## src/rtl/imm_instr_encoder.sv

```systemverilog
// imm_instr_encoder: packs a format select, an extender-form immediate and the
// register/opcode fields into an RV32I instruction word, flagging immediates that
// cannot be represented. Two-stage valid/ready pipeline (input reg, output reg).
// Optional build macro IMM_ENC_ERR_COUNT_EN adds the ERR_COUNT output and counter.
module imm_instr_encoder #(
  parameter int unsigned                  DATA_WIDTH        = 32,
  parameter int unsigned                  IMM_FORMAT_SELECT = 3,
  parameter logic [IMM_FORMAT_SELECT-1:0] R_FORMAT          = 3'b000,
  parameter logic [IMM_FORMAT_SELECT-1:0] I_FORMAT          = 3'b001,
  parameter logic [IMM_FORMAT_SELECT-1:0] S_FORMAT          = 3'b010,
  parameter logic [IMM_FORMAT_SELECT-1:0] U_FORMAT          = 3'b011,
  parameter logic [IMM_FORMAT_SELECT-1:0] SB_FORMAT         = 3'b100,
  parameter logic [IMM_FORMAT_SELECT-1:0] UJ_FORMAT         = 3'b101,
  parameter int unsigned                  COUNT_WIDTH       = 16
) (
  input  logic                         CLK,
  input  logic                         RST,
  input  logic                         IN_VALID,
  output logic                         IN_READY,
  input  logic [IMM_FORMAT_SELECT-1:0] IMM_FORMAT,
  input  logic [DATA_WIDTH-1:0]        IMM_VALUE,
  input  logic [6:0]                   OPCODE,
  input  logic [4:0]                   RD,
  input  logic [4:0]                   RS1,
  input  logic [4:0]                   RS2,
  input  logic [2:0]                   FUNCT3,
  input  logic [6:0]                   FUNCT7,
  output logic                         OUT_VALID,
  input  logic                         OUT_READY,
  output logic [DATA_WIDTH-1:0]        INSTRUCTION,
  output logic                         IMM_ERROR,
  output logic [COUNT_WIDTH-1:0]       ENC_COUNT
`ifdef IMM_ENC_ERR_COUNT_EN
  ,
  output logic [COUNT_WIDTH-1:0]       ERR_COUNT
`endif
);

  // Stage A (input register)
  logic                         a_valid_q, a_valid_d;
  logic [IMM_FORMAT_SELECT-1:0] a_fmt_q, a_fmt_d;
  logic [DATA_WIDTH-1:0]        a_imm_q, a_imm_d;
  logic [6:0]                   a_opcode_q, a_opcode_d;
  logic [4:0]                   a_rd_q, a_rd_d;
  logic [4:0]                   a_rs1_q, a_rs1_d;
  logic [4:0]                   a_rs2_q, a_rs2_d;
  logic [2:0]                   a_funct3_q, a_funct3_d;
  logic [6:0]                   a_funct7_q, a_funct7_d;

  // Stage B (output register)
  logic                         out_valid_q, out_valid_d;
  logic [DATA_WIDTH-1:0]        instr_q, instr_d;
  logic                         err_q, err_d;
  logic [COUNT_WIDTH-1:0]       enc_count_q, enc_count_d;

  logic                         a_load, b_load, out_hs;
  logic [DATA_WIDTH-1:0]        enc_instr;
  logic                         enc_err;
  logic                         fits_12, fits_13, fits_21;

  // Handshake control: stage A may refill in the same cycle it hands off to B
  always_comb begin
    IN_READY = !a_valid_q || !out_valid_q || OUT_READY;
    a_load   = IN_VALID && IN_READY;
    b_load   = a_valid_q && (!out_valid_q || OUT_READY);
    out_hs   = out_valid_q && OUT_READY;
  end

  // Encoder: immediate range checks plus field packing of the stage A request
  always_comb begin
    enc_instr = '0;
    enc_err   = 1'b0;
    // Upper bits must all replicate the sign bit of the field width
    fits_12 = (&a_imm_q[31:11]) || !(|a_imm_q[31:11]);
    fits_13 = (&a_imm_q[31:12]) || !(|a_imm_q[31:12]);
    fits_21 = (&a_imm_q[31:20]) || !(|a_imm_q[31:20]);
    case (a_fmt_q)
      R_FORMAT: begin
        enc_instr = {a_funct7_q, a_rs2_q, a_rs1_q, a_funct3_q, a_rd_q, a_opcode_q};
      end
      I_FORMAT: begin
        enc_instr = {a_imm_q[11:0], a_rs1_q, a_funct3_q, a_rd_q, a_opcode_q};
        enc_err   = !fits_12;
      end
      S_FORMAT: begin
        enc_instr = {a_imm_q[11:5], a_rs2_q, a_rs1_q, a_funct3_q, a_imm_q[4:0], a_opcode_q};
        enc_err   = !fits_12;
      end
      U_FORMAT: begin
        enc_instr = {a_imm_q[31:12], a_rd_q, a_opcode_q};
        enc_err   = |a_imm_q[11:0];
      end
      SB_FORMAT: begin
        enc_instr = {a_imm_q[12], a_imm_q[10:5], a_rs2_q, a_rs1_q, a_funct3_q,
                     a_imm_q[4:1], a_imm_q[11], a_opcode_q};
        enc_err   = a_imm_q[0] || !fits_13;
      end
      UJ_FORMAT: begin
        enc_instr = {a_imm_q[20], a_imm_q[10:1], a_imm_q[11], a_imm_q[19:12],
                     a_rd_q, a_opcode_q};
        enc_err   = a_imm_q[0] || !fits_21;
      end
      default: begin
        enc_instr = '0;
        enc_err   = 1'b1;
      end
    endcase
  end

  // Next-state for both stages and the handshake counter
  always_comb begin
    a_valid_d  = a_valid_q;
    a_fmt_d    = a_fmt_q;
    a_imm_d    = a_imm_q;
    a_opcode_d = a_opcode_q;
    a_rd_d     = a_rd_q;
    a_rs1_d    = a_rs1_q;
    a_rs2_d    = a_rs2_q;
    a_funct3_d = a_funct3_q;
    a_funct7_d = a_funct7_q;
    out_valid_d = out_valid_q;
    instr_d     = instr_q;
    err_d       = err_q;
    enc_count_d = enc_count_q;

    if (a_load) begin
      a_valid_d  = 1'b1;
      a_fmt_d    = IMM_FORMAT;
      a_imm_d    = IMM_VALUE;
      a_opcode_d = OPCODE;
      a_rd_d     = RD;
      a_rs1_d    = RS1;
      a_rs2_d    = RS2;
      a_funct3_d = FUNCT3;
      a_funct7_d = FUNCT7;
    end else if (b_load) begin
      a_valid_d = 1'b0;
    end

    if (b_load) begin
      out_valid_d = 1'b1;
      instr_d     = enc_instr;
      err_d       = enc_err;
    end else if (OUT_READY) begin
      out_valid_d = 1'b0;
    end

    if (out_hs && (enc_count_q != '1)) begin
      enc_count_d = enc_count_q + COUNT_WIDTH'(1);
    end
  end

  // Pipeline state; reset discards anything in flight
  always_ff @(posedge CLK or posedge RST) begin
    if (RST) begin
      a_valid_q   <= 1'b0;
      a_fmt_q     <= '0;
      a_imm_q     <= '0;
      a_opcode_q  <= '0;
      a_rd_q      <= '0;
      a_rs1_q     <= '0;
      a_rs2_q     <= '0;
      a_funct3_q  <= '0;
      a_funct7_q  <= '0;
      out_valid_q <= 1'b0;
      instr_q     <= '0;
      err_q       <= 1'b0;
      enc_count_q <= '0;
    end else begin
      a_valid_q   <= a_valid_d;
      a_fmt_q     <= a_fmt_d;
      a_imm_q     <= a_imm_d;
      a_opcode_q  <= a_opcode_d;
      a_rd_q      <= a_rd_d;
      a_rs1_q     <= a_rs1_d;
      a_rs2_q     <= a_rs2_d;
      a_funct3_q  <= a_funct3_d;
      a_funct7_q  <= a_funct7_d;
      out_valid_q <= out_valid_d;
      instr_q     <= instr_d;
      err_q       <= err_d;
      enc_count_q <= enc_count_d;
    end
  end

  assign OUT_VALID   = out_valid_q;
  assign INSTRUCTION = instr_q;
  assign IMM_ERROR   = err_q;
  assign ENC_COUNT   = enc_count_q;

`ifdef IMM_ENC_ERR_COUNT_EN
  logic [COUNT_WIDTH-1:0] err_count_q, err_count_d;

  // Count emitted words that carried an error, saturating
  always_comb begin
    err_count_d = err_count_q;
    if (out_hs && err_q && (err_count_q != '1)) begin
      err_count_d = err_count_q + COUNT_WIDTH'(1);
    end
  end

  // Error counter register
  always_ff @(posedge CLK or posedge RST) begin
    if (RST) begin
      err_count_q <= '0;
    end else begin
      err_count_q <= err_count_d;
    end
  end

  assign ERR_COUNT = err_count_q;
`endif

endmodule

```

## config.mk

```make
export PLATFORM = asap7
export DESIGN_NAME = imm_instr_encoder
export DESIGN_NICKNAME = d
export VERILOG_FILES = /design/src/rtl/imm_instr_encoder.sv
export SDC_FILE = /design/constraint.sdc
export NUM_CORES = 1
export LEC_CHECK = 0
export BUFFER_PORTS_ARGS = -buffer_cell BUFx2_ASAP7_75t_R
export CAP_MARGIN = 20
export CORE_MARGIN = 0.5
export CORE_UTILIZATION = 40
export CORNER = TC
export CTS_CLUSTER_SIZE = 30
export DETAILED_ROUTE_END_ITERATION = 16
export SETUP_SLACK_MARGIN = 20.0
export SLEW_MARGIN = 20
export SYNTH_ARGS = -nofsm -noshare
export SYNTH_HDL_FRONTEND = slang
export SYNTH_SLANG_ARGS = --single-unit
```

## constraint.sdc

```tcl
# times in ps, capacitances in fF
create_clock -name CLK -period 465 [get_ports CLK]
set_clock_uncertainty 20 [all_clocks]
set_input_delay 46.5 -clock CLK [delete_from_list [all_inputs] [get_ports CLK]]
set_output_delay 46.5 -clock CLK [all_outputs]
set_load 5 [all_outputs]
```

==> results of run 1 <==
## sequential cells by signal, summed over array words and instances, names as in the netlist, 5 cells and up
signal / cells
a_rd_q: 5
a_opcode_q: 7
INSTRUCTION: 32
a_funct7_q: 7
a_rs1_q: 5
ENC_COUNT: 16
a_imm_q: 32
a_rs2_q: 5
## synthesized netlist by cell type, types with 2 or more instances
cell type | number | share of area, %
AND2x2 | 7 | 0.73
OA21x2 | 81 | 9.9
AO21x1 | 18 | 1.9
AND4x1 | 8 | 0.98
OR4x1 | 12 | 1.5
XNOR2x2 | 7 | 1.3
OR2x2 | 9 | 0.94
DFFASRHQNx1 | 118 | 54
OA22x2 | 2 | 0.35
OR3x1 | 23 | 2.4
INVx1 | 64 | 3.4
NOR2x1 | 7 | 0.73
OAI22x1 | 13 | 2.3
AOI21x1 | 20 | 2.8
XNOR2x1 | 5 | 1.0
OA222x2 | 2 | 0.42
AND3x1 | 4 | 0.42
NAND2x1 | 67 | 7.0
OAI21x1 | 5 | 0.70
OA211x2 | 18 | 2.5
BUFx2 | 29 | 2.5
AO221x1 | 7 | 1.2
OR5x1 | 3 | 0.42
## final cells by class
class	count	area share [%]
tie	118	4.36
sequential	118	37.8
multi-input combinational	323	28.5
tap	106	2.61
clock inverter	5	0.332
clock buffer	26	4.10
inverter	64	2.39
timing repair buffer	321	20.0
## layer usage
metal  track usage, %  part of all wire, %  vias up
M2               22.3                   40     3698
M3               19.1                   50      348
M6                  0                    0        0
M1                  -                    -     2555
M7                  0                    0        -
M4               2.37                  6.9       76
M5               2.76                  2.9        0
## power by group through the flow
stage | Sequential, mW | Clock (mW) | Combinational (mW)
after global placement | 0.391 | 0 | 0.286
after global routing | 0.391 | 0.350 | 0.340
final | 0.387 | 0.337 | 0.325
after floorplan | 0.383 | 0 | 0.232
after CTS | 0.387 | 0.340 | 0.322
after detailed placement | 0.392 | 0 | 0.289
## worst register-to-register path, delay by kind of cell, from the launching register on
kind | cells | stage delay [ps]
flip-flops | 1 | 74
buffers and inverters | 2 | 82
AO/OA/AOI/OAI | 1 | 74
AND/OR/NAND/NOR | 2 | 114
## through the flow
step | hold WS [ps] | utilization, %
2_1_floorplan | 23.3 | -
3_3_place_gp | 37.2 | 48.2
3_5_place_dp | 37.8 | 48.2
4_1_cts | 0.0318 | 57.1
5_1_grt | 0.140 | 57.6
6_report | 1.73 | 57.6
## logic make-up (layout without fill, tap and decap cells)
kind of cell,Yosys count,count (layout),share of synthesized area [%]
flip-flops,118,118,53.5
buffers and inverters,94,416,6.05
XOR/XNOR,13,13,2.58
AND/OR/NAND/NOR,143,143,15.6
other,1,118,0.0523
AO/OA/AOI/OAI,167,167,22.2
## final timing paths
kind,from,endpoint,slack (ps),cells after the start
min in group CLK,RS2[2],a_rs2_q[2],4,4
max in group asynchronous,RST,a_rs2_q[2],285,4
max,a_valid_q,a_opcode_q[2],82,5
min,RST,INSTRUCTION[2],2,3
max reg2reg,a_valid_q,a_opcode_q[2],82,5
min reg2reg,a_opcode_q[4],INSTRUCTION[4],35,1
==> flow_summary.ini, run 1 <==
[final_layout]
synthToLayoutAreaGrowth_pct = 41.8
stdcell_area_um2 = 118
stdcell_count = 1081
multi_input_area_um2 = 33.7
final_common_cell = BUFx2
fillers = 1158
layout_common_cells = BUFx2, DFFASRHQNx1, TIEHIx1
antenna_cells = 0
fin_nets = 1034
final_layout_size_suffix_gt1_share_pct = 49.3
seqCellArea_um2 = 44.7

[power]
irDropWorstVdd_uv = 3280
p_total_mw = 1.05
seq_power_share_pct = 36.9
intPower_mw = 0.703
p_leak_nw = 82.8
combPwrFrac_pct = 31.0
p_sw_mw = 0.346
p_clk_share_pct = 32.1
p_sw_share_pct = 33.0
p_per_area_nw_per_um2 = 8860

[clock_tree]
cts_tree = built
numCtsBuffers = 17
cts_setup_buffers = 0
clk_path_buf_depth = 2
clock-sinks = 118
h-tree-depth = 4
ctsHoldBuffers = 177
cts.repair.resized = 0
clock_latency_ps = 82
clkSlewWorstSetupHoldPaths_ps = 14
ctsRootBufferMaster = BUFx4

[routing]
drt_first_iter_violations = 126
num_vias = 6677
wirelength_m2_um = 723
drt_wl_total_um = 1810
drc_errors = 0
drt-pass1-iter-count = 4
routedWlPerCell_um = 1.67
viasPerCell = 6.18
dr_wl_m3_um = 907
routed-wl-m4_um = 125
antenna_left = 0

[critical_path]
worstPathRequired_ps = 507
start_kind = flop
critPathMaxStageDelay_ps = 75
end_kind = flop
cp_top_family = simple AND/OR/NAND/NOR gates
crit_chain = OR3x1, NAND2x1, BUFx6f, OA21x2, BUFx2
crit_buf_inv = 2
crit_slowest_cell = OR3x1
worstSetupPathType = reg2reg
worstPathArrival_ps = 425
cp_max_fo = 92

[floorplanning]
initial_core_util_pct = 40.7
io_pins = 122
fp-row-count = 53
fp.dieW_um = 15.5
die_area_um2 = 239
die_y_um = 15.5
core_region_area_um2 = 206

[global_routing]
grt_overflow = 0
grtUsageTotal_pct = 9.51
grt_max_degree = 93
grt_pass1_vias = 6385
grt_first_pass_wirelength_um = 3000

[place]
placed_area_um2 = 99.1
gp_congestion = 0.548
hpwl_um = 1240
dp_slack_ps = 108
io_buffers = 121
place_inst = 857

[logic_synthesis]
synth_cell_types = 30
ys.flop_type = DFFASRHQNx1
synthArstFlopShare_pct = 100
synthesis.area_um2 = 83.6
synth_seq_cells = 118
avgSynthCellArea_um2 = 0.156
syn_inst = 536
yosys_warnings = 1
ys_seq_area_share_pct = 53.5

[sta]
slew_headroom_pct = 38.3
finalHoldViolations = 0
min_period_over_period_pct = 82.4
setup_viol = 0
fin_ws_ps = 82.0
fin_crit_ps = 383
clock.fmax_mhz = 2610
worstMarginPinSlew_ps = 198
slew_viol_final = 0
fin_tns_setup_ps = 0
rsz0062_at_grt = false

[outcome]
status = completed

[hold_path]
hold_path.class = in2async

[job]
cap_violations = 0
(Power assumes the default switching activity.)
==> run 2: changes to the inputs <==
==> constraint.sdc (replaced) <==
# times in ps, capacitances in fF
create_clock -name CLK -period 356 [get_ports CLK]
set_clock_uncertainty 20 [all_clocks]
set_input_delay 35.6 -clock CLK [delete_from_list [all_inputs] [get_ports CLK]]
set_output_delay 35.6 -clock CLK [all_outputs]
set_load 5 [all_outputs]
==> run 2 against run 1 <==
  * Critical path depth up 1
  * Non-clock buffer count up 28
  * Sequential power up 30%
  * Flip-flop and latch count unchanged
  * Final cell count up 2.7%
  * First-iteration DRC count up 6.3%
  * Design area up 1.8%
  * Critical endpoint is now ENC_COUNT[2]
==> flow_summary.ini, run 2 (synthesis gave the netlist of run 1 again) <==
[global_routing]
grt_overflow = 0
grt_max_degree = 65
grt_first_pass_wirelength_um = 3070
grtUsageTotal_pct = 9.87
grt_pass1_vias = 6427

[critical_path]
worstSetupPathType = reg2reg
end_kind = flop
crit_slowest_cell = DFFASRHQNx1
cp_max_fo = 10
start_kind = flop
critPathMaxStageDelay_ps = 68
crit_chain = OR5x1, OR4x1, OAI21x1, BUFx6f, OR4x2, OA211x2
worstPathRequired_ps = 402
worstPathArrival_ps = 372

[routing]
drc_errors = 0
num_vias = 6866
drt_first_iter_violations = 134
drt_wl_total_um = 1890
drt-pass1-iter-count = 4
antenna_left = 0
routedWlPerCell_um = 1.70
viasPerCell = 6.19

[sta]
clock.fmax_mhz = 3070
setup_viol = 0
finalHoldViolations = 0
slew_headroom_pct = 56.5
fin_crit_ps = 326
worstMarginPinSlew_ps = 139
min_period_over_period_pct = 91.5
rsz0062_at_grt = false
fin_tns_setup_ps = 0
slew_viol_final = 0

[final_layout]
fin_util_pct = 58.7
final_layout_size_suffix_gt1_share_pct = 50.8
antenna_cells = 0
multi_input_area_um2 = 33.7
fillers = 1108
synthToLayoutAreaGrowth_pct = 44.4
seqCellArea_um2 = 44.7
final_common_cell = BUFx2
layout_common_cells = BUFx2, DFFASRHQNx1, TIEHIx1
fin_nets = 1062

[floorplanning]
die_area_um2 = 239
core_region_area_um2 = 206
fp-row-count = 53
die_y_um = 15.5
initial_core_util_pct = 40.7
io_pins = 122
fp.dieW_um = 15.5

[power]
p_sw_mw = 0.483
p_leak_nw = 84.9
intPower_mw = 0.890
p_total_mw = 1.37
irDropWorstVdd_uv = 3660
seq_power_share_pct = 36.5
combPwrFrac_pct = 32.8
p_per_area_nw_per_um2 = 11400
p_sw_share_pct = 35.1
p_clk_share_pct = 30.6

[clock_tree]
cts_tree = built
cts.repair.resized = 0
clock-sinks = 118
h-tree-depth = 4
ctsRootBufferMaster = BUFx4
clkSlewWorstSetupHoldPaths_ps = 15
numCtsBuffers = 17
clock_latency_ps = 84
clk_path_buf_depth = 2

[hold_path]
hold_path.class = in2async

[place]
hpwl_um = 1300
io_buffers = 121
gp_congestion = 0.561

[job]
cap_violations = 0

[outcome]
status = completed
## run 2: changes by cell type in the layout (fill, tap and decap cells not counted), moves of 2 or more
cell,delta
BUFx2,+15
BUFx3,+9
BUFx10,-3
BUFx6f,+3
BUFx8,-3
INVx4,+3
INVx5,+2
## run 2: final cells by class
class / count / area share [%]
Tie cell: 118 / 4.28
Clock inverter: 13 / 1.14
Sequential cell: 118 / 37.1
Clock buffer: 19 / 3.13
Tap cell: 106 / 2.56
Timing Repair Buffer: 349 / 21.5
Multi-Input combinational cell: 323 / 28.0
Inverter: 64 / 2.34
## run 2: routing by layer
metal  track usage [%]  routed length [µm]  vias to the layer above
M7                   0                   0                        -
M6                   0                   0                        0
M5                3.06                  57                        2
M4                2.38                 143                       82
M3                20.0                 956                      404
M2                22.9                 731                     3766
M1                   -                   -                     2612
## run 2: stage by stage
stage	cell area, µm²	std cells	worst slack, ps	hold WS [ps]
floorplan	88.7	653	30.2	12.4
global placement	99.8	864	10.9	36.9
detailed placement	99.8	864	7.74	37.7
CTS	118	1078	28.9	-44.4
global route	121	1110	19.9	0.740
finish	121	1110	30.3	0.377
## run 2: worst paths after layout
check                      slack (ps)           start               to  cells past startpoint
setup / recovery                   30    ENC_COUNT[2]     ENC_COUNT[2]                      6
hold / removal                    0.4             RST  INSTRUCTION[27]                      5
setup reg to reg                   30    ENC_COUNT[2]     ENC_COUNT[2]                      6
hold reg to reg                    37  INSTRUCTION[0]   INSTRUCTION[0]                      1
max in group asynchronous         256             RST    ENC_COUNT[15]                      5
min in group CLK                    4   IMM_VALUE[13]      a_imm_q[13]                      5
## run 2: repair_timing
action | in CTS | in global routing
endpoints found under the setup margin | 13 | 1
setup buffers | 2 | 2
pin swaps | 1 | 0
endpoints found under the hold margin | 102 | 11
hold buffers | 180 | 30
## run 2: power groups by stage
stage / combinational, mW / sequential, mW / clock, mW
5_1_grt: 0.470 / 0.506 / 0.439
3_3_place_gp: 0.386 / 0.507 / 0
4_1_cts: 0.441 / 0.502 / 0.425
3_5_place_dp: 0.390 / 0.508 / 0
2_1_floorplan: 0.303 / 0.499 / 0
6_report: 0.451 / 0.502 / 0.421
## run 2: critical path, delay by kind of cell (launching register included)
family	cells	cell delay (ps)
buffers and inverters	1	26
and+or+nand+nor	3	143
AOI/OAI and AO/OA	2	50
DFF	1	68
==> run 3: changes to the inputs <==
--- a/config.mk
+++ b/config.mk
@@ -8,10 +8,11 @@
 export BUFFER_PORTS_ARGS = -buffer_cell BUFx2_ASAP7_75t_R
 export CAP_MARGIN = 20
 export CORE_MARGIN = 0.5
-export CORE_UTILIZATION = 40
+export CORE_UTILIZATION = 50
 export CORNER = TC
 export CTS_CLUSTER_SIZE = 30
 export DETAILED_ROUTE_END_ITERATION = 16
+export PLACE_DENSITY = 0.74
 export SETUP_SLACK_MARGIN = 20.0
 export SLEW_MARGIN = 20
 export SYNTH_ARGS = -nofsm -noshare
==> run 3 against run 2 <==
  * Clock-buffer cell count is 3 higher
  * Non-clock buffer count stayed put
  * Sequential power hardly changed
  * Largest cell class unchanged
  * Via count is 1.4% higher
  * Design area is 0.37% lower
  * Clock power is 1% higher
  * Combinational power hardly changed
  * Register-to-register slack worse by 2 ps
  * Hold slack better by 2.8 ps
  * Worst setup slack worse by 2.1 ps
==> flow_summary.ini, run 3 (synthesis gave the netlist of run 1 again) <==
[critical_path]
end_kind = flop
worstPathArrival_ps = 371
worstSetupPathType = reg2reg
crit_buf_inv = 1
timing.critical_path.mode_cell = OR4x1
critPathMaxStageDelay_ps = 68
start_kind = flop
startpoint = ENC_COUNT[2]
crit_chain = OR5x1, OR4x1, OAI21x1, BUFx6f, OR4x1, OA211x2
worstPathRequired_ps = 399
cp_max_fo = 8
rr_startpoint = ENC_COUNT[2]
cp_top_family = simple AND/OR/NAND/NOR gates
crit_slowest_cell = DFFASRHQNx1

[clock_tree]
clkSlewWorstSetupHoldPaths_ps = 14
clock_latency_ps = 83
numCtsBuffers = 17
cts_tree = built
clk_path_buf_depth = 2
h-tree-depth = 4
ctsRootBufferMaster = BUFx4
clock-sinks = 118

[final_layout]
fin_nets = 1062
antenna_cells = 0
stdcell_area_um2 = 120
final_common_cell = BUFx2
seqCellArea_um2 = 44.7
fillers = 808
synthToLayoutAreaGrowth_pct = 43.8
layout_common_cells = BUFx2, DFFASRHQNx1, TIEHIx1
final_layout_size_suffix_gt1_share_pct = 50.8
multi_input_area_um2 = 33.7

[routing]
drt-pass1-iter-count = 4
viasPerCell = 6.34
drt_first_iter_violations = 207
routed-wl-m4_um = 203
drt_wl_total_um = 1850
wirelength_m2_um = 632
drc_errors = 0
routedWlPerCell_um = 1.69
antenna_left = 0
dr_wl_m3_um = 965
num_vias = 6963

[outcome]
status = completed

[place]
placed_area_um2 = 99.3
gp_congestion = 0.605
io_buffers = 121
hpwl_um = 1220

[hold_path]
hold_path.class = in2reg
min_from = OUT_READY

[power]
irDropWorstVdd_uv = 3970
p_leak_nw = 85.1
p_per_area_nw_per_um2 = 11500

[sta]
worstMarginPinSlew_ps = 140
rsz0062_at_grt = false
slew_headroom_pct = 56.3
min_period_over_period_pct = 92.1
slew_viol_final = 0
fin_crit_ps = 328
clock.fmax_mhz = 3050
fin_tns_setup_ps = 0
setup_viol = 0
finalHoldViolations = 0

[floorplanning]
io_pins = 122
die_area_um2 = 194
core_region_area_um2 = 163
fp-row-count = 47
fp.dieW_um = 13.9
die_y_um = 13.9
initial_core_util_pct = 51.2

[global_routing]
grt_pass1_vias = 6441
grt_overflow = 0
grtUsageTotal_pct = 12.0
grt_first_pass_wirelength_um = 2980
grt_max_degree = 65

[job]
cap_violations = 0
==> run 3: changes by cell type in the layout (fill, tap and decap cells not counted) <==
cell          change
BUFx10            +1
BUFx2             +1
BUFx8             +1
CKINVDCx5p33      -1
INVx3             +1
INVx4             -1
INVx5             -1
INVx6             -1
==> run 3: layout make-up <==
class                      count  area share, %
clock buffer                  22           3.52
clock inverter                10          0.679
timing repair buffer         349           21.6
inverter                      64           2.35
tap                           94           2.28
tie                          118           4.30
multi-input combinational    323           28.1
sequential                   118           37.2
==> run 3: per-layer routing <==
| metal | part of all wire (%) | GRT usage, % | vias up |
|---|---|---|---|
| M7 | 0 | 0 | - |
| M6 | 0 | 0 | 0 |
| M5 | 2.8 | 3.12 | 0 |
| M4 | 11 | 3.86 | 84 |
| M3 | 52 | 24.4 | 498 |
| M2 | 34 | 27.4 | 3772 |
| M1 | - | - | 2609 |
==> run 3: final timing paths <==
path	cells after the start	slack [ps]	to
max reg2reg	6	28	ENC_COUNT[6]
max	6	28	ENC_COUNT[6]
min in group asynchronous	6	12	INSTRUCTION[14]
min	5	3	OUT_VALID
min reg2reg	1	37	INSTRUCTION[4]
max in group asynchronous	6	244	INSTRUCTION[3]
==> run 3: per-stage QoR <==
step	total power, mW	cells	setup WS (ps)	util [%]	hold slack (ps)
after CTS	1.37	1066	29.4	72.2	-44.3
after detailed placement	0.895	851	5.76	60.9	37.7
after floorplan	0.802	653	30.2	-	12.4
final	1.38	1098	28.3	73.7	3.17
after global routing	1.42	1098	20.4	73.7	0.471
after global placement	0.889	851	10.5	60.9	37.2
==> run 3: worst min-delay path, delay by kind of cell <==
family          cells  cell delay [ps]
compound gates      1                8
buf+inv             4               74
==> run 3: timing repair <==
| item | in CTS | in global routing |
|---|---|---|
| pin swaps | 1 | 0 |
| hold endpoints to repair | 100 | 20 |
| endpoints found under the setup margin | 13 | 1 |
| gates resized for setup | 0 | 0 |
| hold buffers | 180 | 30 |
| setup buffers | 3 | 2 |
==> run 3: report_power, final <==
group	internal (mW)	leakage, nW	total [mW]	switching [mW]
Sequential	0.438	21.7	0.501	0.0633
Clock	0.255	7.18	0.426	0.171
Combinational	0.216	56.3	0.452	0.236
Total	0.908	85.1	1.38	0.470
